### src/rtl/ram0_port_arbiter_if.sv
// Bundle of the two requester ports and the RAM0 read/write handshake pins
// seen by ram0_port_arbiter (slave view) and by its requesters (master view).
interface ram0_port_arbiter_if;
  logic        m0_req;
  logic        m0_we;
  logic [31:0] m0_addr;
  logic [31:0] m0_wdata;
  logic [3:0]  m0_sel;
  logic        m0_ack;
  logic [31:0] m0_rdata;
  logic        m0_err;

  logic        m1_req;
  logic        m1_we;
  logic [31:0] m1_addr;
  logic [31:0] m1_wdata;
  logic [3:0]  m1_sel;
  logic        m1_ack;
  logic [31:0] m1_rdata;
  logic        m1_err;

  logic [31:0] ram0_raddr;
  logic        ram0_ren;
  logic [31:0] ram0_rdata;
  logic        ram0_rvalid;
  logic [31:0] ram0_waddr;
  logic [31:0] ram0_wdata;
  logic        ram0_wen;
  logic [3:0]  ram0_sel;
  logic        ram0_wready;

  modport slave (
    input  m0_req, m0_we, m0_addr, m0_wdata, m0_sel,
    output m0_ack, m0_rdata, m0_err,
    input  m1_req, m1_we, m1_addr, m1_wdata, m1_sel,
    output m1_ack, m1_rdata, m1_err,
    output ram0_raddr, ram0_ren, ram0_waddr, ram0_wdata, ram0_wen, ram0_sel,
    input  ram0_rdata, ram0_rvalid, ram0_wready
  );

  modport master (
    output m0_req, m0_we, m0_addr, m0_wdata, m0_sel,
    input  m0_ack, m0_rdata, m0_err,
    output m1_req, m1_we, m1_addr, m1_wdata, m1_sel,
    input  m1_ack, m1_rdata, m1_err,
    input  ram0_raddr, ram0_ren, ram0_waddr, ram0_wdata, ram0_wen, ram0_sel,
    output ram0_rdata, ram0_rvalid, ram0_wready
  );
endinterface

### src/rtl/ram0_port_arbiter.sv
// Two-requester arbiter for the single RAM0 port (m0 = tinycpu, m1 = loader).
// Optional handshake abort enabled by defining RAM0_ARB_TIMEOUT_EN.
module ram0_port_arbiter #(
  parameter int unsigned TIMEOUT_CYCLES = 1023,
  parameter bit          FIXED_PRIO     = 1'b0
) (
  input  logic                 clk,
  input  logic                 rst,
  ram0_port_arbiter_if.slave   bus,
  output logic                 busy,
  output logic                 owner
);

  typedef enum logic [1:0] {IDLE, RD, WR, DONE} state_t;

  state_t      state;
  logic        grant;
  logic        pick_we;
  logic [31:0] pick_addr;
  logic [31:0] pick_wdata;
  logic [3:0]  pick_sel;

`ifdef RAM0_ARB_TIMEOUT_EN
  localparam int unsigned    CW       = $clog2(TIMEOUT_CYCLES + 1);
  localparam logic [CW-1:0]  CNT_LAST = CW'(TIMEOUT_CYCLES - 1);
  logic [CW-1:0] stall_cnt;
`endif

  always_comb begin
    // NOTE: every signal written here gets a default first, so no latch is inferred.
    grant = bus.m1_req;
    if (bus.m0_req && bus.m1_req) begin
      grant = FIXED_PRIO ? 1'b0 : ~owner;
    end
    pick_we    = grant ? bus.m1_we    : bus.m0_we;
    pick_addr  = grant ? bus.m1_addr  : bus.m0_addr;
    pick_wdata = grant ? bus.m1_wdata : bus.m0_wdata;
    pick_sel   = grant ? bus.m1_sel   : bus.m0_sel;
  end

  // The RAM0 address/data outputs double as the transaction latches; they
  // are cleared whenever the matching ren/wen drops.
  always_ff @(posedge clk) begin
    // NOTE: sequential state uses non-blocking assignments only; reset is
    // sampled on the edge, there is no asynchronous path.
    if (!rst) begin
      state           <= IDLE;
      busy            <= 1'b0;
      owner           <= 1'b1;
      bus.m0_ack      <= 1'b0;
      bus.m0_err      <= 1'b0;
      bus.m0_rdata    <= '0;
      bus.m1_ack      <= 1'b0;
      bus.m1_err      <= 1'b0;
      bus.m1_rdata    <= '0;
      bus.ram0_raddr  <= '0;
      bus.ram0_ren    <= 1'b0;
      bus.ram0_waddr  <= '0;
      bus.ram0_wdata  <= '0;
      bus.ram0_wen    <= 1'b0;
      bus.ram0_sel    <= '0;
`ifdef RAM0_ARB_TIMEOUT_EN
      stall_cnt       <= '0;
`endif
    end else begin
      bus.m0_ack <= 1'b0;
      bus.m1_ack <= 1'b0;
      bus.m0_err <= 1'b0;
      bus.m1_err <= 1'b0;

      case (state)
        IDLE: begin
          if (bus.m0_req || bus.m1_req) begin
            owner <= grant;
            busy  <= 1'b1;
`ifdef RAM0_ARB_TIMEOUT_EN
            stall_cnt <= '0;
`endif
            if (pick_we) begin
              bus.ram0_wen   <= 1'b1;
              bus.ram0_waddr <= pick_addr;
              bus.ram0_wdata <= pick_wdata;
              bus.ram0_sel   <= pick_sel;
              state          <= WR;
            end else begin
              bus.ram0_ren   <= 1'b1;
              bus.ram0_raddr <= pick_addr;
              state          <= RD;
            end
          end
        end

        RD: begin
          if (bus.ram0_rvalid) begin
            bus.ram0_ren   <= 1'b0;
            bus.ram0_raddr <= '0;
            state          <= DONE;
            if (owner) begin
              bus.m1_ack   <= 1'b1;
              bus.m1_rdata <= bus.ram0_rdata;
            end else begin
              bus.m0_ack   <= 1'b1;
              bus.m0_rdata <= bus.ram0_rdata;
            end
          end
`ifdef RAM0_ARB_TIMEOUT_EN
          else if (stall_cnt == CNT_LAST) begin
            bus.ram0_ren   <= 1'b0;
            bus.ram0_raddr <= '0;
            state          <= DONE;
            if (owner) begin
              bus.m1_ack   <= 1'b1;
              bus.m1_err   <= 1'b1;
              bus.m1_rdata <= '0;
            end else begin
              bus.m0_ack   <= 1'b1;
              bus.m0_err   <= 1'b1;
              bus.m0_rdata <= '0;
            end
          end else begin
            stall_cnt <= stall_cnt + 1'b1;
          end
`endif
        end

        WR: begin
          if (bus.ram0_wready) begin
            bus.ram0_wen   <= 1'b0;
            bus.ram0_waddr <= '0;
            bus.ram0_wdata <= '0;
            bus.ram0_sel   <= '0;
            state          <= DONE;
            if (owner) bus.m1_ack <= 1'b1;
            else       bus.m0_ack <= 1'b1;
          end
`ifdef RAM0_ARB_TIMEOUT_EN
          else if (stall_cnt == CNT_LAST) begin
            bus.ram0_wen   <= 1'b0;
            bus.ram0_waddr <= '0;
            bus.ram0_wdata <= '0;
            bus.ram0_sel   <= '0;
            state          <= DONE;
            if (owner) begin
              bus.m1_ack <= 1'b1;
              bus.m1_err <= 1'b1;
            end else begin
              bus.m0_ack <= 1'b1;
              bus.m0_err <= 1'b1;
            end
          end else begin
            stall_cnt <= stall_cnt + 1'b1;
          end
`endif
        end

        DONE: begin
          busy  <= 1'b0;
          state <= IDLE;
        end

        default: begin
          busy  <= 1'b0;
          state <= IDLE;
        end
      endcase
    end
  end

endmodule

### src/flat_wrapper.sv
// flat-port wrapper written by rule: the top's interface ports become plain ports
module ram0_port_arbiter_flat 
#(
  parameter int unsigned TIMEOUT_CYCLES = 1023,
  parameter bit          FIXED_PRIO     = 1'b0
)
  (clk, rst, busy, owner, bus_m0_req, bus_m0_we, bus_m0_addr, bus_m0_wdata, bus_m0_sel, bus_m0_ack, bus_m0_rdata, bus_m0_err, bus_m1_req, bus_m1_we, bus_m1_addr, bus_m1_wdata, bus_m1_sel, bus_m1_ack, bus_m1_rdata, bus_m1_err, bus_ram0_raddr, bus_ram0_ren, bus_ram0_waddr, bus_ram0_wdata, bus_ram0_wen, bus_ram0_sel, bus_ram0_rdata, bus_ram0_rvalid, bus_ram0_wready);
  ram0_port_arbiter_if bus_i ();
  input  logic clk;
  input  logic rst;
  output logic busy;
  output logic owner;
  input wire logic [$bits(bus_i.m0_req)-1:0] bus_m0_req;
  input wire logic [$bits(bus_i.m0_we)-1:0] bus_m0_we;
  input wire logic [$bits(bus_i.m0_addr)-1:0] bus_m0_addr;
  input wire logic [$bits(bus_i.m0_wdata)-1:0] bus_m0_wdata;
  input wire logic [$bits(bus_i.m0_sel)-1:0] bus_m0_sel;
  output wire logic [$bits(bus_i.m0_ack)-1:0] bus_m0_ack;
  output wire logic [$bits(bus_i.m0_rdata)-1:0] bus_m0_rdata;
  output wire logic [$bits(bus_i.m0_err)-1:0] bus_m0_err;
  input wire logic [$bits(bus_i.m1_req)-1:0] bus_m1_req;
  input wire logic [$bits(bus_i.m1_we)-1:0] bus_m1_we;
  input wire logic [$bits(bus_i.m1_addr)-1:0] bus_m1_addr;
  input wire logic [$bits(bus_i.m1_wdata)-1:0] bus_m1_wdata;
  input wire logic [$bits(bus_i.m1_sel)-1:0] bus_m1_sel;
  output wire logic [$bits(bus_i.m1_ack)-1:0] bus_m1_ack;
  output wire logic [$bits(bus_i.m1_rdata)-1:0] bus_m1_rdata;
  output wire logic [$bits(bus_i.m1_err)-1:0] bus_m1_err;
  output wire logic [$bits(bus_i.ram0_raddr)-1:0] bus_ram0_raddr;
  output wire logic [$bits(bus_i.ram0_ren)-1:0] bus_ram0_ren;
  output wire logic [$bits(bus_i.ram0_waddr)-1:0] bus_ram0_waddr;
  output wire logic [$bits(bus_i.ram0_wdata)-1:0] bus_ram0_wdata;
  output wire logic [$bits(bus_i.ram0_wen)-1:0] bus_ram0_wen;
  output wire logic [$bits(bus_i.ram0_sel)-1:0] bus_ram0_sel;
  input wire logic [$bits(bus_i.ram0_rdata)-1:0] bus_ram0_rdata;
  input wire logic [$bits(bus_i.ram0_rvalid)-1:0] bus_ram0_rvalid;
  input wire logic [$bits(bus_i.ram0_wready)-1:0] bus_ram0_wready;
  assign bus_i.m0_req = bus_m0_req;
  assign bus_i.m0_we = bus_m0_we;
  assign bus_i.m0_addr = bus_m0_addr;
  assign bus_i.m0_wdata = bus_m0_wdata;
  assign bus_i.m0_sel = bus_m0_sel;
  assign bus_m0_ack = bus_i.m0_ack;
  assign bus_m0_rdata = bus_i.m0_rdata;
  assign bus_m0_err = bus_i.m0_err;
  assign bus_i.m1_req = bus_m1_req;
  assign bus_i.m1_we = bus_m1_we;
  assign bus_i.m1_addr = bus_m1_addr;
  assign bus_i.m1_wdata = bus_m1_wdata;
  assign bus_i.m1_sel = bus_m1_sel;
  assign bus_m1_ack = bus_i.m1_ack;
  assign bus_m1_rdata = bus_i.m1_rdata;
  assign bus_m1_err = bus_i.m1_err;
  assign bus_ram0_raddr = bus_i.ram0_raddr;
  assign bus_ram0_ren = bus_i.ram0_ren;
  assign bus_ram0_waddr = bus_i.ram0_waddr;
  assign bus_ram0_wdata = bus_i.ram0_wdata;
  assign bus_ram0_wen = bus_i.ram0_wen;
  assign bus_ram0_sel = bus_i.ram0_sel;
  assign bus_i.ram0_rdata = bus_ram0_rdata;
  assign bus_i.ram0_rvalid = bus_ram0_rvalid;
  assign bus_i.ram0_wready = bus_ram0_wready;
  ram0_port_arbiter #(.TIMEOUT_CYCLES(TIMEOUT_CYCLES), .FIXED_PRIO(FIXED_PRIO)) u_core (.clk(clk), .rst(rst), .bus(bus_i), .busy(busy), .owner(owner));
endmodule
### config.mk
export PLATFORM = asap7
export DESIGN_NAME = ram0_port_arbiter_flat
export DESIGN_NICKNAME = d
export VERILOG_FILES = /design/src/rtl/ram0_port_arbiter_if.sv /design/src/rtl/ram0_port_arbiter.sv /design/src/flat_wrapper.sv
export SDC_FILE = /design/constraint.sdc
export NUM_CORES = 1
export LEC_CHECK = 0
export BUFFER_PORTS_ARGS = -buffer_cell BUFx3_ASAP7_75t_R
export CAP_MARGIN = 20
export CORE_MARGIN = 1
export CORE_UTILIZATION = 50
export CORNER = BC
export CTS_CLUSTER_SIZE = 16
export DETAILED_ROUTE_END_ITERATION = 8
export HOLD_SLACK_MARGIN = 3.0
export PLACE_DENSITY = 0.81
export REMOVE_ABC_BUFFERS = 1
export SYNTH_ARGS = -nofsm -noshare
export SYNTH_HDL_FRONTEND = slang
export SYNTH_SLANG_ARGS = --single-unit
### constraint.sdc
# times in ps, capacitances in fF
create_clock -name clk -period 270 [get_ports clk]
set_input_delay 13.5 -clock clk [delete_from_list [all_inputs] [get_ports clk]]
set_output_delay 13.5 -clock clk [all_outputs]
set_load 0.5 [all_outputs]
### asap7_excerpts/config.mk
# Some lines of asap7/config.mk
# A value set with ?= is a default, which the design's own settings replace.
export DONT_USE_CELLS          = *x1p*_ASAP7* *xp*_ASAP7*
export DONT_USE_CELLS          += SDF* ICG*
export IO_PLACER_H             ?= M4
export IO_PLACER_V             ?= M5
export MIN_ROUTING_LAYER       ?= M2
export MIN_CLK_ROUTING_LAYER   ?= M4
export MAX_ROUTING_LAYER       ?= M7
### asap7_excerpts/tech.lef
# Some lines of asap7/lef/asap7_tech_1x_201209.lef
LAYER M1
  TYPE ROUTING ;
  DIRECTION VERTICAL ;
  PITCH 0.036 ;
  WIDTH 0.018 ;
END M1
LAYER M2
  TYPE ROUTING ;
  DIRECTION HORIZONTAL ;
  WIDTH 0.018 ;
  PITCH 0.045 0.036 ;
END M2
LAYER M3
  TYPE ROUTING ;
  DIRECTION VERTICAL ;
  PITCH 0.036 ;
  WIDTH 0.018 ;
END M3
LAYER M4
  TYPE ROUTING ;
  DIRECTION HORIZONTAL ;
  PITCH 0.048 ;
  WIDTH 0.024 ;
END M4
LAYER M5
  TYPE ROUTING ;
  DIRECTION VERTICAL ;
  PITCH 0.048 ;
  WIDTH 0.024 ;
END M5
LAYER M6
  TYPE ROUTING ;
  DIRECTION HORIZONTAL ;
  PITCH 0.064 ;
  WIDTH 0.032 ;
END M6
LAYER M7
  TYPE ROUTING ;
  DIRECTION VERTICAL ;
  PITCH 0.064 ;
  WIDTH 0.032 ;
  TYPE ROUTING ;
  DIRECTION VERTICAL ;
END M7
# Some lines of asap7/lef/asap7sc7p5t_28_R_1x_220121a.lef
SITE asap7sc7p5t
  CLASS CORE ;
  SIZE 0.054 BY 0.270 ;
END asap7sc7p5t
### asap7_excerpts/setRC.tcl
# Some lines of asap7/setRC.tcl
# Resistance in kohm and capacitance in fF, per um of wire. Final timing uses extracted values instead.
set_layer_rc -layer M2 -resistance 4.62311E-02 -capacitance 1.84542E-01
set_layer_rc -layer M3 -resistance 3.63251E-02 -capacitance 1.53955E-01
set_layer_rc -layer M4 -resistance 2.03083E-02 -capacitance 1.89434E-01
set_layer_rc -layer M5 -resistance 1.93005E-02 -capacitance 1.71593E-01
set_layer_rc -layer M6 -resistance 1.18619E-02 -capacitance 1.76146E-01
set_layer_rc -layer M7 -resistance 1.25311E-02 -capacitance 1.47030E-01
set_wire_rc -signal -resistance 3.23151E-02 -capacitance 1.73323E-01
set_wire_rc -clock -resistance 5.13971E-02 -capacitance 1.44549E-01
### asap7_excerpts/cells.lib
/* Parts of the Liberty data used for synthesis and timing (excerpt, values as in the source). It
   holds, for a selection of cell families, the type with the most total area after synthesis of run
   1. It also covers part of the worst setup path after synthesis of run 1. Some of that path's arcs
   have their delay table, in full. The other tables are samples, cut to their first index points.
   All files have the units and conditions of the first. Other cells, attributes and tables are
   omitted. */
/* asap7/lib/NLDM/asap7sc7p5t_AO_RVT_FF_nldm_211120.lib.gz */
library (asap7sc7p5t_AO_RVT_FF_nldm_211120) {
  delay_model : table_lookup;
  capacitive_load_unit (1,ff);
  leakage_power_unit : "1pW";
  time_unit : "1ps";
  voltage_unit : "1V";
  nom_temperature : 0;
  nom_voltage : 0.77;
  operating_conditions (PVT_0P77V_0C) {
    process : 1;
    temperature : 0;
    voltage : 0.77;
  }
  cell (AO21x1_ASAP7_75t_R) {
    area : 0.08748;
    leakage_power () {
      value : 82.0151;
    }
    pin (Y) {
      direction : output;
      function : "(A1 * A2) + (B)";
    }
    pin (A1) {
      direction : input;
      capacitance : 0.620008;
    }
    pin (A2) {
      direction : input;
      capacitance : 0.634173;
    }
    pin (B) {
      direction : input;
      capacitance : 0.634463;
    }
  }
}
/* asap7/lib/NLDM/asap7sc7p5t_INVBUF_RVT_FF_nldm_220122.lib.gz */
library (asap7sc7p5t_INVBUF_RVT_FF_nldm_211120) {
  cell (INVx1_ASAP7_75t_R) {
    area : 0.04374;
    leakage_power () {
      value : 32.6162;
    }
    pin (Y) {
      direction : output;
      function : "!A";
    }
    pin (A) {
      direction : input;
      capacitance : 0.683716;
    }
  }
}
/* asap7/lib/NLDM/asap7sc7p5t_OA_RVT_FF_nldm_211120.lib.gz */
library (asap7sc7p5t_OA_RVT_FF_nldm_211120) {
  cell (OA211x2_ASAP7_75t_R) {
    area : 0.11664;
    leakage_power () {
      value : 109.87;
    }
    pin (Y) {
      direction : output;
      function : "(A1 * B * C) + (A2 * B * C)";
    }
    pin (A1) {
      direction : input;
      capacitance : 0.541166;
    }
    pin (A2) {
      direction : input;
      capacitance : 0.570419;
    }
    pin (B) {
      direction : input;
      capacitance : 0.437017;
    }
    pin (C) {
      direction : input;
      capacitance : 0.447261;
    }
  }
}
/* asap7/lib/NLDM/asap7sc7p5t_SIMPLE_RVT_FF_nldm_211120.lib.gz */
library (asap7sc7p5t_SIMPLE_RVT_FF_nldm_250407) {
  lu_table_template (delay_template_7x7) {
    variable_1 : input_net_transition;
    variable_2 : total_output_net_capacitance;
  }
  cell (AND2x2_ASAP7_75t_R) {
    area : 0.08748;
    cell_leakage_power : 91.3895;
    leakage_power () {
      value : 91.3895;
    }
    pin (Y) {
      direction : output;
      function : "(A * B)";
    }
    pin (A) {
      direction : input;
      capacitance : 0.565527;
    }
    pin (B) {
      direction : input;
      capacitance : 0.577011;
    }
  }
  cell (AND3x2_ASAP7_75t_R) {
    area : 0.10206;
    pin (Y) {
      direction : output;
      function : "(A * B * C)";
      timing () {
        related_pin : "B";
        timing_sense : positive_unate;
        timing_type : combinational;
        cell_fall (delay_template_7x7) {
          index_1 ("5, 10, 20, 40, 80, 160, 320");
          index_2 ("1.44, 2.88, 5.76, 11.52, 23.04, 46.08, 92.16");
          values ( \
            "12.5425, 14.6587, 18.342, 25.2005, 38.6656, 65.4537, 118.988", \
            "14.2477, 16.3653, 20.0577, 26.9254, 40.396, 67.1874, 120.704", \
            "17.3403, 19.4744, 23.1829, 30.0643, 43.5342, 70.3312, 123.862", \
            "21.7552, 23.9988, 27.795, 34.7546, 48.2212, 75.0309, 128.579", \
            "27.762, 30.1917, 34.1374, 41.1527, 54.6565, 81.4606, 134.989", \
            "35.7951, 38.5148, 42.7565, 49.9432, 63.3999, 90.2077, 143.753", \
            "46.7191, 49.8669, 54.6076, 62.132, 75.7168, 102.492, 156.002" \
          );
        }
      }
    }
    pin (A) {
      direction : input;
      capacitance : 0.654126;
    }
    pin (B) {
      direction : input;
      capacitance : 0.612335;
    }
    pin (C) {
      direction : input;
      capacitance : 0.645518;
    }
  }
}
/* asap7/lib/NLDM/asap7sc7p5t_SEQ_RVT_FF_nldm_220123.lib */
library (asap7sc7p5t_SEQ_RVT_FF_nldm_220123) {
  lu_table_template (delay_template_7x7) {
    variable_1 : input_net_transition;
    variable_2 : total_output_net_capacitance;
  }
  power_lut_template (passive_power_template_7x1) {
    variable_1 : input_transition_time;
  }
  cell (DFFHQNx1_ASAP7_75t_R) {
    area : 0.2916;
    leakage_power () {
      value : 150.698;
    }
    pin (QN) {
      direction : output;
      function : "IQN";
      timing () {
        related_pin : "CLK";
        timing_sense : non_unate;
        timing_type : rising_edge;
        cell_fall (delay_template_7x7) {
          index_1 ("5, 10, 20, 40, 80, 160, 320");
          index_2 ("0.72, 1.44, 2.88, 5.76, 11.52, 23.04, 46.08");
          values ( \
            "32.221, 35.789, 41.5655, 50.4255, 65.2031, 92.4605, 145.878", \
            "33.746, 37.3171, 43.095, 51.954, 66.7169, 93.9906, 147.409", \
            "36.461, 40.0331, 45.8049, 54.6668, 69.46, 96.7046, 150.123", \
            "40.3932, 43.9543, 49.7248, 58.5865, 73.3693, 100.627, 154.045", \
            "45.564, 49.1282, 54.8955, 63.7651, 78.5317, 105.809, 159.231", \
            "52.3004, 55.8437, 61.6145, 70.4879, 85.2735, 112.537, 165.966", \
            "60.604, 64.1543, 69.9242, 78.7897, 93.5819, 120.861, 174.31" \
          );
        }
      }
    }
    pin (CLK) {
      direction : input;
      capacitance : 0.52201;
      internal_power () {
        when : "(!D * !QN)";
        fall_power (passive_power_template_7x1) {
          index_1 ("5, 10");
          values ( \
            "0.729938, 0.724046" \
          );
        }
      }
    }
    pin (D) {
      direction : input;
      capacitance : 0.62135;
    }
    ff (IQN,IQNN) {
      clocked_on : "CLK";
      next_state : "!D";
    }
  }
}
; The excerpt's cells in the synthesized netlist of run 1
[synth_cells_by_type]
columns = cell, n, area_um2
row1 = DFFHQNx1, 172, 50.155
row2 = OA211x2, 169, 19.712
row3 = AND2x2, 143, 12.510
row4 = AO21x1, 122, 10.673
row5 = INVx1, 177, 7.742
row6 = AND3x2, 1, 0.102
row7 = other types (17), 216, 19.406
row8 = all cells, 1000, 120.300

; Cell delays on the worst setup path before layout of run 1
; Ideal clock, no wire load.
[synth_launch]
kind = register to register
launch_clock_arrival_ps = 0.0
[synth_path_arcs]
columns = cell, arc, edge_in_out, input_slew_ps, fanout, load_cap_fF, arc_delay_ps, t_out_ps
row1 = DFFHQNx1, CLK->QN, rise->fall, 0.0, 1, 1.33, 33.7, 33.7
row2 = BUFx6f, A->Y, fall->fall, 16.7, 9, 6.28, 17.3, 51.0
row3 = AND3x2, B->Y, fall->fall, 9.0, 2, 1.38, 13.8, 64.8
row4 = OA211x2, B->Y, fall->fall, 6.5, 2, 2.43, 28.0, 92.8
row5 = BUFx6f, A->Y, fall->fall, 13.8, 10, 6.46, 16.5, 109.3
row6 = OR3x2, C->Y, fall->fall, 9.0, 6, 6.47, 33.8, 143.1
row7 = BUFx6f, A->Y, fall->fall, 22.7, 10, 5.20, 18.4, 161.5
row8 = OA211x2, B->Y, fall->fall, 8.3, 1, 0.64, 25.0, 186.5
row9 = AO21x2, B->Y, fall->fall, 9.2, 1, 0.62, 17.7, 204.2
[synth_path_end]
t_arrival_ps = 204.2
t_required_ps = 262.9
slack_ps = 58.8

==> results.json, run 1 <==
{
  "outcome": "finished, final reports clean",
  "finalSetupViolCount": 0,
  "grt_pass1_wl_mm": 5.56,
  "slowest_stage": "OA211x2_ASAP7_75t_R",
  "cts_tree": "done",
  "shortest_clock_period_the_worst_path_allows_after_layout_ps": 252,
  "synth_seq_area_share": 0.417,
  "timing_worst_slew_pin_value_ps": 178,
  "routed-via-count": 11600,
  "final_layout_size_suffix_gt1_frac": 0.652,
  "synth.avg_cell_area_um2": 0.120,
  "design_area_um2": 177,
  "cts.clk_slew.worst_paths_ps": 16,
  "vdd.ir_drop.worst_v": 0.0105,
  "crit_path_cell_trace": "BUFx3 > INVx1 > OA21x2 > BUFx6f > OA211x2 > BUFx2 > AO21x2",
  "report.final.slew_viol_count": 0,
  "synth-simple-area-share": 0.163,
  "placedInstanceArea_um2": 149,
  "p_sw_w": 0.00139,
  "crit-reg2reg-capture": "u_core.bus.ram0_wdata[30]",
  "start_util": 0.506,
  "fraction_of_the_mapped_netlist_area_in_adder_cells": 0,
  "totalWireLength_mm": 3.63,
  "switching_share": 0.307,
  "synth_warnings": 1,
  "mostFrequentLayoutCell": "BUFx3_ASAP7_75t_R",
  "timing.setup.tns_ps": 0,
  "io_count": 348,
  "min_delay_path_depth": 5,
  "cts_max_level": 4,
  "ctsResizeCount": 0,
  "max-cap-violations": 0,
  "ctsRootBufferMaster": "BUFx4_ASAP7_75t_R",
  "detailedPlacementHpwl_mm": 2.28,
  "maximum_clock_skew_at_final_layout_ps": 3.12,
  "die_x_um": 17.5,
  "gp_routability_congestion": 0.584,
  "cp_slowest_stage_delay_ps": 58,
  "postSynthRegisterBits": 172,
  "min-delay-start": "bus_ram0_rdata[1]",
  "p_int_w": 0.00313,
  "grt_usage": 0.141,
  "relative_slew_slack": 0.443,
  "worst_path_dominant_cell_family": "compound AO/OA/AOI/OAI gates",
  "die_area_um2": 307,
  "critPathCaptureType": "register",
  "critical_path_class": "register to register",
  "clock_power_share": 0.220,
  "clk_path_buf_depth": 2,
  "grt_start_max_net_pins": 105,
  "critical_path_required_ps": 328,
  "synth-xor-area-share": 0,
  "cp-start-kind": "register",
  "seqPwrFrac": 0.346,
  "period_share": 0.935,
  "clkLatencyLatePin_ps": 61,
  "reg2reg_launch_point": "u_core.state[0]",
  "combinational_family_with_the_most_area_after_synthesis": "compound AO/OA/AOI/OAI gates",
  "worstPathArrival_ps": 310,
  "cellLeakagePower_nw": 128,
  "synth.lib_cells_used.distinct": 23,
  "cp_max_fo": 59,
  "flow.area_growth_from_synthesis_pct": 46.8,
  "drt_first_pass_iters": 4,
  "cts_inserted_buffers": 17,
  "nFillCells": 1066,
  "y_dimension_of_the_die_um": 17.5,
  "placementRows": 57,
  "drt_first_iter_violations": 195,
  "antenna_left": 0,
  "layout_common_cells": "BUFx3_ASAP7_75t_R, BUFx2_ASAP7_75t_R, INVx1_ASAP7_75t_R, DFFHQNx1_ASAP7_75t_R, OA211x2_ASAP7_75t_R",
  "globalRoute.totalOverflow": 0,
  "syn-instance-count": 1000,
  "antenna_cells_inserted": 0,
  "timing.reg2reg.setup_slack_ps": 18,
  "clkSinkCount": 172,
  "min-delay-path-class": "input pin to register",
  "min_delay_worst_endpoint": "u_core.bus.m1_rdata[1]",
  "count_of_buffers_added_by_post_cts_timing_repair_for_setup": 0,
  "synth-compound-area-share": 0.295,
  "worst_r2r_path_depth": 7,
  "p_comb_frac": 0.434,
  "maxClockFrequency_ghz": 3.96,
  "synthesis.area_um2": 120,
  "post-route-drc-count": 0,
  "core_area_um2": 238,
  "buffer_ports.inserted": 345,
  "drt-vias-per-instance": 6.77,
  "layout.nets": 1762,
  "rsz0062_at_grt": "no",
  "hold_ws_ps": 5.49,
  "p_per_cell_area_nw_per_um2": 25600,
  "grt_pass1_vias": 11100,
  "crit_buf_inv": 4,
  "routedWlPerCell_um": 2.12,
  "final-hold-violation-count": 0
}
## area by class of cell
class | count | area [µm²] | share of cell area
multi-input cells | 562 | 55.2 | 0.312
repair buffers | 654 | 53.6 | 0.303
flip-flops and latches | 172 | 50.2 | 0.284
inverters | 177 | 7.74 | 0.0438
clock buffers | 23 | 5.42 | 0.0307
well taps | 114 | 3.32 | 0.0188
clock inverters | 7 | 1.12 | 0.00636
tie cells | 2 | 0.0875 | 0.000495
## worst max path at each step
stage,start,to,depth (start not counted)
6_report,u_core.state[0],u_core.bus.ram0_wdata[30],7
5_1_grt,u_core.state[0],u_core.bus.m0_rdata[23],7
4_1_cts,u_core.state[0],u_core.bus.m0_rdata[6],7
3_5_place_dp,bus_m1_req,u_core.bus.ram0_wdata[11],7
3_3_place_gp,bus_m1_req,u_core.bus.ram0_wdata[0],7
2_1_floorplan,u_core.owner,u_core.bus.ram0_raddr[10],4
## tightest hold or removal path, delay by kind of cell
kind,cells,cell delay [ps]
buf+inv,4,46
compound gates,1,21
## registers in the layout, indices dropped and copies added (netlist names), 2 cells and up
register	flops
u_core.bus.m0_rdata	32
u_core.bus.m1_rdata	32
u_core.bus.ram0_raddr	32
u_core.bus.ram0_sel	4
u_core.bus.ram0_waddr	32
u_core.bus.ram0_wdata	32
u_core.state	2
## kinds of logic after synthesis
kind of cell / Yosys count
DFF: 172
buffers and inverters: 265
and+or+nand+nor: 224
other: 1
AOI/OAI and AO/OA: 338
## layer usage
metal / global-route usage / vias up / wire length [µm]
M3: 0.284 / 998 / 1690
M6: 0 / 2 / 0
M2: 0.288 / 5911 / 1170
M7: 0 / - / 0
M5: 0.0477 / 2 / 189
M1: - / 4466 / -
M4: 0.0715 / 198 / 583
## power groups by stage
| stage | clock [W] | combinational [W] | sequential [W] |
|---|---|---|---|
| floorplan | 0 | 0.00110 | 0.00162 |
| global placement | 0 | 0.00179 | 0.00159 |
| detailed placement | 0 | 0.00180 | 0.00160 |
| CTS | 0.000996 | 0.00194 | 0.00156 |
| global route | 0.00102 | 0.00204 | 0.00157 |
| finish | 0.000996 | 0.00196 | 0.00156 |
## what timing repair did
| item | 4_1_cts | 5_1_grt |
|---|---|---|
| hold endpoints to repair | 169 | 0 |
| setup endpoints to repair | 0 | 0 |
| hold buffers | 285 | 0 |
## cells in the mapped netlist (all sizes together)
library cell	number	area, µm²
OA21	4	0.408
AO21	158	14.3
OR2	1	0.0875
OA211	169	19.7
OR3	11	0.977
DFFHQN	172	50.2
AND2	143	12.5
TIELO	1	0.0437
AO32	2	0.233
NAND2	35	3.06
AO211	2	0.467
AND4	1	0.102
NOR2	6	0.525
BUF	88	7.20
AND3	27	2.38
AOI21	2	0.233
INV	177	7.74
OAI21	1	0.117
## through the flow
step | total power, W | utilization | setup slack [ps] | instances
final | 0.00452 | 0.743 | 17.7 | 1711
after global routing | 0.00463 | 0.743 | 18.1 | 1711
after CTS | 0.00450 | 0.743 | 33.6 | 1711
after detailed placement | 0.00340 | 0.628 | 37.8 | 1396
after global placement | 0.00339 | 0.628 | 39.1 | 1396
after floorplan | 0.00272 | - | -296 | 913
Power figures use the tool's default switching activity.
==> inputs of run 2 (changes only) <==
==> constraint.sdc (replaced) <==
# times in ps, capacitances in fF
create_clock -name clk -period 312 [get_ports clk]
set_input_delay 15.6 -clock clk [delete_from_list [all_inputs] [get_ports clk]]
set_output_delay 15.6 -clock clk [all_outputs]
set_load 0.5 [all_outputs]
==> results.json, run 2 (synthesis results as in run 1) <==
{
  "outcome": "finished, final reports clean",
  "drt_first_iter_violations": 263,
  "finish.cell_count_without_fillers": 1707,
  "antenna_cells_inserted": 0,
  "mostFrequentLayoutCell": "BUFx3_ASAP7_75t_R",
  "cts_tree": "done",
  "cts_inserted_buffers": 17,
  "cp_slowest_stage_delay_ps": 58,
  "flow.area_growth_from_synthesis_pct": 45.9,
  "detailedPlacementHpwl_mm": 2.31,
  "cellLeakagePower_nw": 126,
  "final_layout_size_suffix_gt1_frac": 0.651,
  "finalSetupViolCount": 0,
  "design_area_um2": 175,
  "crit_path_cell_trace": "AND3x1 > OA211x2 > OR3x2 > BUFx6f > OA211x2 > BUFx2 > AO21x2",
  "totalWireLength_mm": 3.62,
  "start_util": 0.506,
  "timing.final.ws_setup_ps": 36.4,
  "crit_buf_inv": 2,
  "gp_routability_congestion": 0.579,
  "cts.clk_slew.worst_paths_ps": 14,
  "relative_slew_slack": 0.442,
  "ctsResizeCount": 0,
  "antenna_left": 0,
  "critical_path_required_ps": 370,
  "cp_max_fo": 30,
  "place_worst_setup_slack_ps": 38.0,
  "die_x_um": 17.5,
  "post-route-drc-count": 0,
  "cp-start-kind": "register",
  "grt_start_max_net_pins": 112,
  "placementRows": 57,
  "drt-vias-per-instance": 6.74,
  "ctsRootBufferMaster": "BUFx4_ASAP7_75t_R",
  "vdd.ir_drop.worst_v": 0.00816,
  "worstPathArrival_ps": 334,
  "rsz0062_at_grt": "no",
  "report.final.slew_viol_count": 0,
  "buffer_ports.inserted": 345,
  "grt_pass1_vias": 10900,
  "p_per_cell_area_nw_per_um2": 21900,
  "cts_max_level": 4,
  "critical_path_class": "register to register",
  "slowest_stage": "DFFHQNx1_ASAP7_75t_R",
  "routed-via-count": 11500,
  "globalRoute.totalOverflow": 0,
  "grt_pass1_wl_mm": 5.49,
  "period_share": 0.883,
  "shortest_clock_period_the_worst_path_allows_after_layout_ps": 276,
  "timing_worst_slew_pin_value_ps": 179,
  "die_area_um2": 307,
  "worst_path_dominant_cell_family": "compound AO/OA/AOI/OAI gates",
  "clkLatencyLatePin_ps": 62,
  "critical-path-top-cell-by-count": "OA211x2_ASAP7_75t_R",
  "io_count": 348,
  "core_area_um2": 238,
  "layout.nets": 1756,
  "max-cap-violations": 0,
  "layout_common_cells": "BUFx3_ASAP7_75t_R, BUFx2_ASAP7_75t_R, INVx1_ASAP7_75t_R, DFFHQNx1_ASAP7_75t_R, OA211x2_ASAP7_75t_R",
  "hold_ws_ps": 7.06,
  "clk_path_buf_depth": 2,
  "final-hold-violation-count": 0,
  "drt_first_pass_iters": 4,
  "maxClockFrequency_ghz": 3.63,
  "maximum_clock_skew_at_final_layout_ps": 3.82,
  "y_dimension_of_the_die_um": 17.5,
  "placedInstanceArea_um2": 148,
  "routedWlPerCell_um": 2.12,
  "min-delay-path-class": "input pin to register",
  "dp_cells": 1390,
  "clkSinkCount": 172,
  "grt_usage": 0.140,
  "critPathCaptureType": "register",
  "nFillCells": 1121
}
-- run 2: per-layer routing --
layer / wire length [µm] / up-vias / track usage
M1: - / 4456 / -
M2: 1180 / 5860 / 0.285
M3: 1670 / 974 / 0.279
M4: 567 / 208 / 0.0716
M5: 197 / 0 / 0.0502
M6: 0 / 0 / 0
M7: 0 / - / 0
-- run 2: layout make-up --
cell class / count / area, µm² / area share
multi-input combinational: 562 / 55.2 / 0.314
timing repair buffer: 648 / 52.8 / 0.301
sequential: 172 / 50.2 / 0.286
inverter: 177 / 7.74 / 0.0441
clock buffer: 22 / 4.55 / 0.0259
tap: 114 / 3.32 / 0.0189
clock inverter: 10 / 1.72 / 0.00980
tie: 2 / 0.0875 / 0.000498
-- run 2: worst paths after layout --
kind                       startpoint                         to  slack (ps)  depth (start not counted)
setup / recovery      u_core.state[1]  u_core.bus.ram0_wdata[14]          36                          7
hold / removal        bus_m1_addr[11]  u_core.bus.ram0_raddr[11]           7                          4
setup reg to reg      u_core.state[1]  u_core.bus.ram0_wdata[14]          36                          7
hold reg to reg   u_core.bus.ram0_ren        u_core.bus.ram0_ren          37                          1
-- run 2: metrics by stage --
stage	power, W	TNS, ps	utilization
after global placement	0.00291	0	0.625
after CTS	0.00382	0	0.738
final	0.00384	0	0.738
after floorplan	0.00235	-24579	-
after global routing	0.00394	0	0.738
after detailed placement	0.00292	0	0.625
-- run 2: worst min-delay path, stage by stage --
cell	delay [ps]
BUFx3_ASAP7_75t_R	9
OA211x2_ASAP7_75t_R	16
AO21x1_ASAP7_75t_R	11
OA211x2_ASAP7_75t_R	18
-- run 2: where the power goes --
group          internal [W]  switching (W)
combinational      0.000937       0.000736
clock              0.000434       0.000365
sequential          0.00125       0.000113
total               0.00262        0.00121
-- run 2: repair_timing --
action	4_1_cts	5_1_grt
hold buffers	285	0
hold endpoints to repair	170	0
setup buffers	0	0
setup endpoints to repair	0	0
==> inputs of run 3 (changes only) <==
==> constraint.sdc (replaced) <==
# times in ps, capacitances in fF
create_clock -name clk -period 350 [get_ports clk]
set_input_delay 17.5 -clock clk [delete_from_list [all_inputs] [get_ports clk]]
set_output_delay 17.5 -clock clk [all_outputs]
set_load 0.5 [all_outputs]
==> results.json, run 3 (synthesis results as in run 1) <==
{
  "m4_wirelength_um": 591,
  "grt_pass1_vias": 11000,
  "placedInstanceArea_um2": 148,
  "min-delay-path-class": "input pin to register",
  "ctsRootBufferMaster": "BUFx4_ASAP7_75t_R",
  "maximum_clock_skew_at_final_layout_ps": 3.77,
  "antenna_cells_inserted": 0,
  "post-route-drc-count": 0,
  "relative_slew_slack": 0.509,
  "critPathCaptureType": "register",
  "place_worst_setup_slack_ps": 77.8,
  "y_dimension_of_the_die_um": 17.5,
  "critical_path_required_ps": 408,
  "cts.clk_slew.worst_paths_ps": 14,
  "nFillCells": 1048,
  "globalRoute.totalOverflow": 0,
  "totalWireLength_mm": 3.71,
  "cts_tree": "done",
  "gp_routability_congestion": 0.579,
  "final_layout_size_suffix_gt1_frac": 0.649,
  "detailedPlacementHpwl_mm": 2.27,
  "design_area_um2": 176,
  "max-cap-violations": 0,
  "io_count": 348,
  "routedWlPerCell_um": 2.18,
  "antenna_left": 0,
  "cts_max_level": 4,
  "timing.final.ws_setup_ps": 40.8,
  "core_area_um2": 238,
  "maxClockFrequency_ghz": 3.23,
  "cellLeakagePower_nw": 126,
  "mostFrequentLayoutCell": "BUFx3_ASAP7_75t_R",
  "flow.area_growth_from_synthesis_pct": 46.2,
  "final-hold-violation-count": 0,
  "grt_usage": 0.144,
  "placementRows": 57,
  "vdd.ir_drop.worst_v": 0.00625,
  "dp_cells": 1385,
  "groute.layer.m4.usage": 0.0779,
  "p_per_cell_area_nw_per_um2": 19900,
  "wirelength_m2_mm": 1.18,
  "critical_path_class": "register to register",
  "m3_length_mm": 1.76,
  "finish.cell_count_without_fillers": 1700,
  "globalRoutem2Util": 0.293,
  "global_route.usage.m3": 0.289,
  "drt_first_pass_iters": 4,
  "report.final.slew_viol_count": 0,
  "multi_input_comb_area_um2": 55.2,
  "worstPathArrival_ps": 367,
  "outcome": "finished, final reports clean",
  "layout_common_cells": "BUFx3_ASAP7_75t_R, BUFx2_ASAP7_75t_R, INVx1_ASAP7_75t_R, DFFHQNx1_ASAP7_75t_R, OA211x2_ASAP7_75t_R",
  "shortest_clock_period_the_worst_path_allows_after_layout_ps": 309,
  "cts_inserted_buffers": 17,
  "die_area_um2": 307,
  "drt-vias-per-instance": 6.89,
  "timing_worst_slew_pin_value_ps": 157,
  "cp-start-kind": "register",
  "grt_pass1_wl_mm": 5.65,
  "routed-via-count": 11700,
  "layout.nets": 1750,
  "cp_max_fo": 50,
  "drt_first_iter_violations": 293,
  "hold_ws_ps": 7.19,
  "period_share": 0.883,
  "buffer_ports.inserted": 345,
  "die_x_um": 17.5,
  "seqCellArea_um2": 50.2,
  "clk_path_buf_depth": 2,
  "start_util": 0.506,
  "grt_start_max_net_pins": 122,
  "clkLatencyLatePin_ps": 62,
  "clkSinkCount": 172,
  "finalSetupViolCount": 0,
  "rsz0062_at_grt": "no",
  "count_of_buffers_added_by_post_cts_timing_repair_for_setup": 0,
  "gr-max-usage-layer": "M2"
}
run 3: changes by cell type in the layout (fill, tap and decap cells not counted), sizes merged:
cell | previous run | this run
BUF | 670 | 665
INV | 184 | 181
CKINVDC | 3 | 4
run 3: layout make-up:
| class | count | area share |
|---|---|---|
| clock buffers | 23 | 0.0311 |
| clock inverters | 8 | 0.00978 |
| inverters | 177 | 0.0440 |
| multi-input cells | 562 | 0.314 |
| flip-flops and latches | 172 | 0.285 |
| well taps | 114 | 0.0189 |
| tie cells | 2 | 0.000497 |
| repair buffers | 642 | 0.297 |
run 3: worst paths after layout:
| kind | from | end | slack (ps) | cells past startpoint |
|---|---|---|---|---|
| min reg2reg | u_core.bus.ram0_ren | u_core.bus.ram0_ren | 37 | 1 |
| min | bus_m0_addr[20] | u_core.bus.ram0_raddr[20] | 7 | 4 |
| max | u_core.state[1] | u_core.bus.ram0_wdata[30] | 41 | 6 |
| max reg2reg | u_core.state[1] | u_core.bus.ram0_wdata[30] | 41 | 6 |
run 3: layer usage:
metal / vias to the layer above / part of all wire
M6: 2 / 0
M4: 197 / 0.16
M1: 4443 / -
M2: 6038 / 0.32
M5: 2 / 0.050
M3: 1027 / 0.47
M7: - / 0
run 3: repair_timing:
item	in CTS	in global routing
hold buffers	281	3
gates resized for setup	0	0
hold endpoints to repair	171	3
run 3: critical path, stage by stage, from the launching register on:
cell                  delay, ps
DFFHQNx1_ASAP7_75t_R         59
AND3x1_ASAP7_75t_R           22
OA211x2_ASAP7_75t_R          40
OR3x2_ASAP7_75t_R            57
OA211x2_ASAP7_75t_R          60
BUFx2_ASAP7_75t_R            15
AO21x2_ASAP7_75t_R           17
run 3: through the flow:
step           total power [W]   util  setup TNS [ps]
6_report               0.00350  0.740               0
4_1_cts                0.00347  0.739               0
5_1_grt                0.00359  0.740               0
2_1_floorplan          0.00210      -          -18182
3_3_place_gp           0.00259  0.623               0
3_5_place_dp           0.00260  0.623               0
run 3: where the power goes:
part	leakage [nW]	switching [W]	internal, W
logic	92.1	0.000661	0.000829
clock network	6.08	0.000325	0.000467
registers	28.1	0.0000999	0.00112
total	126	0.00109	0.00241
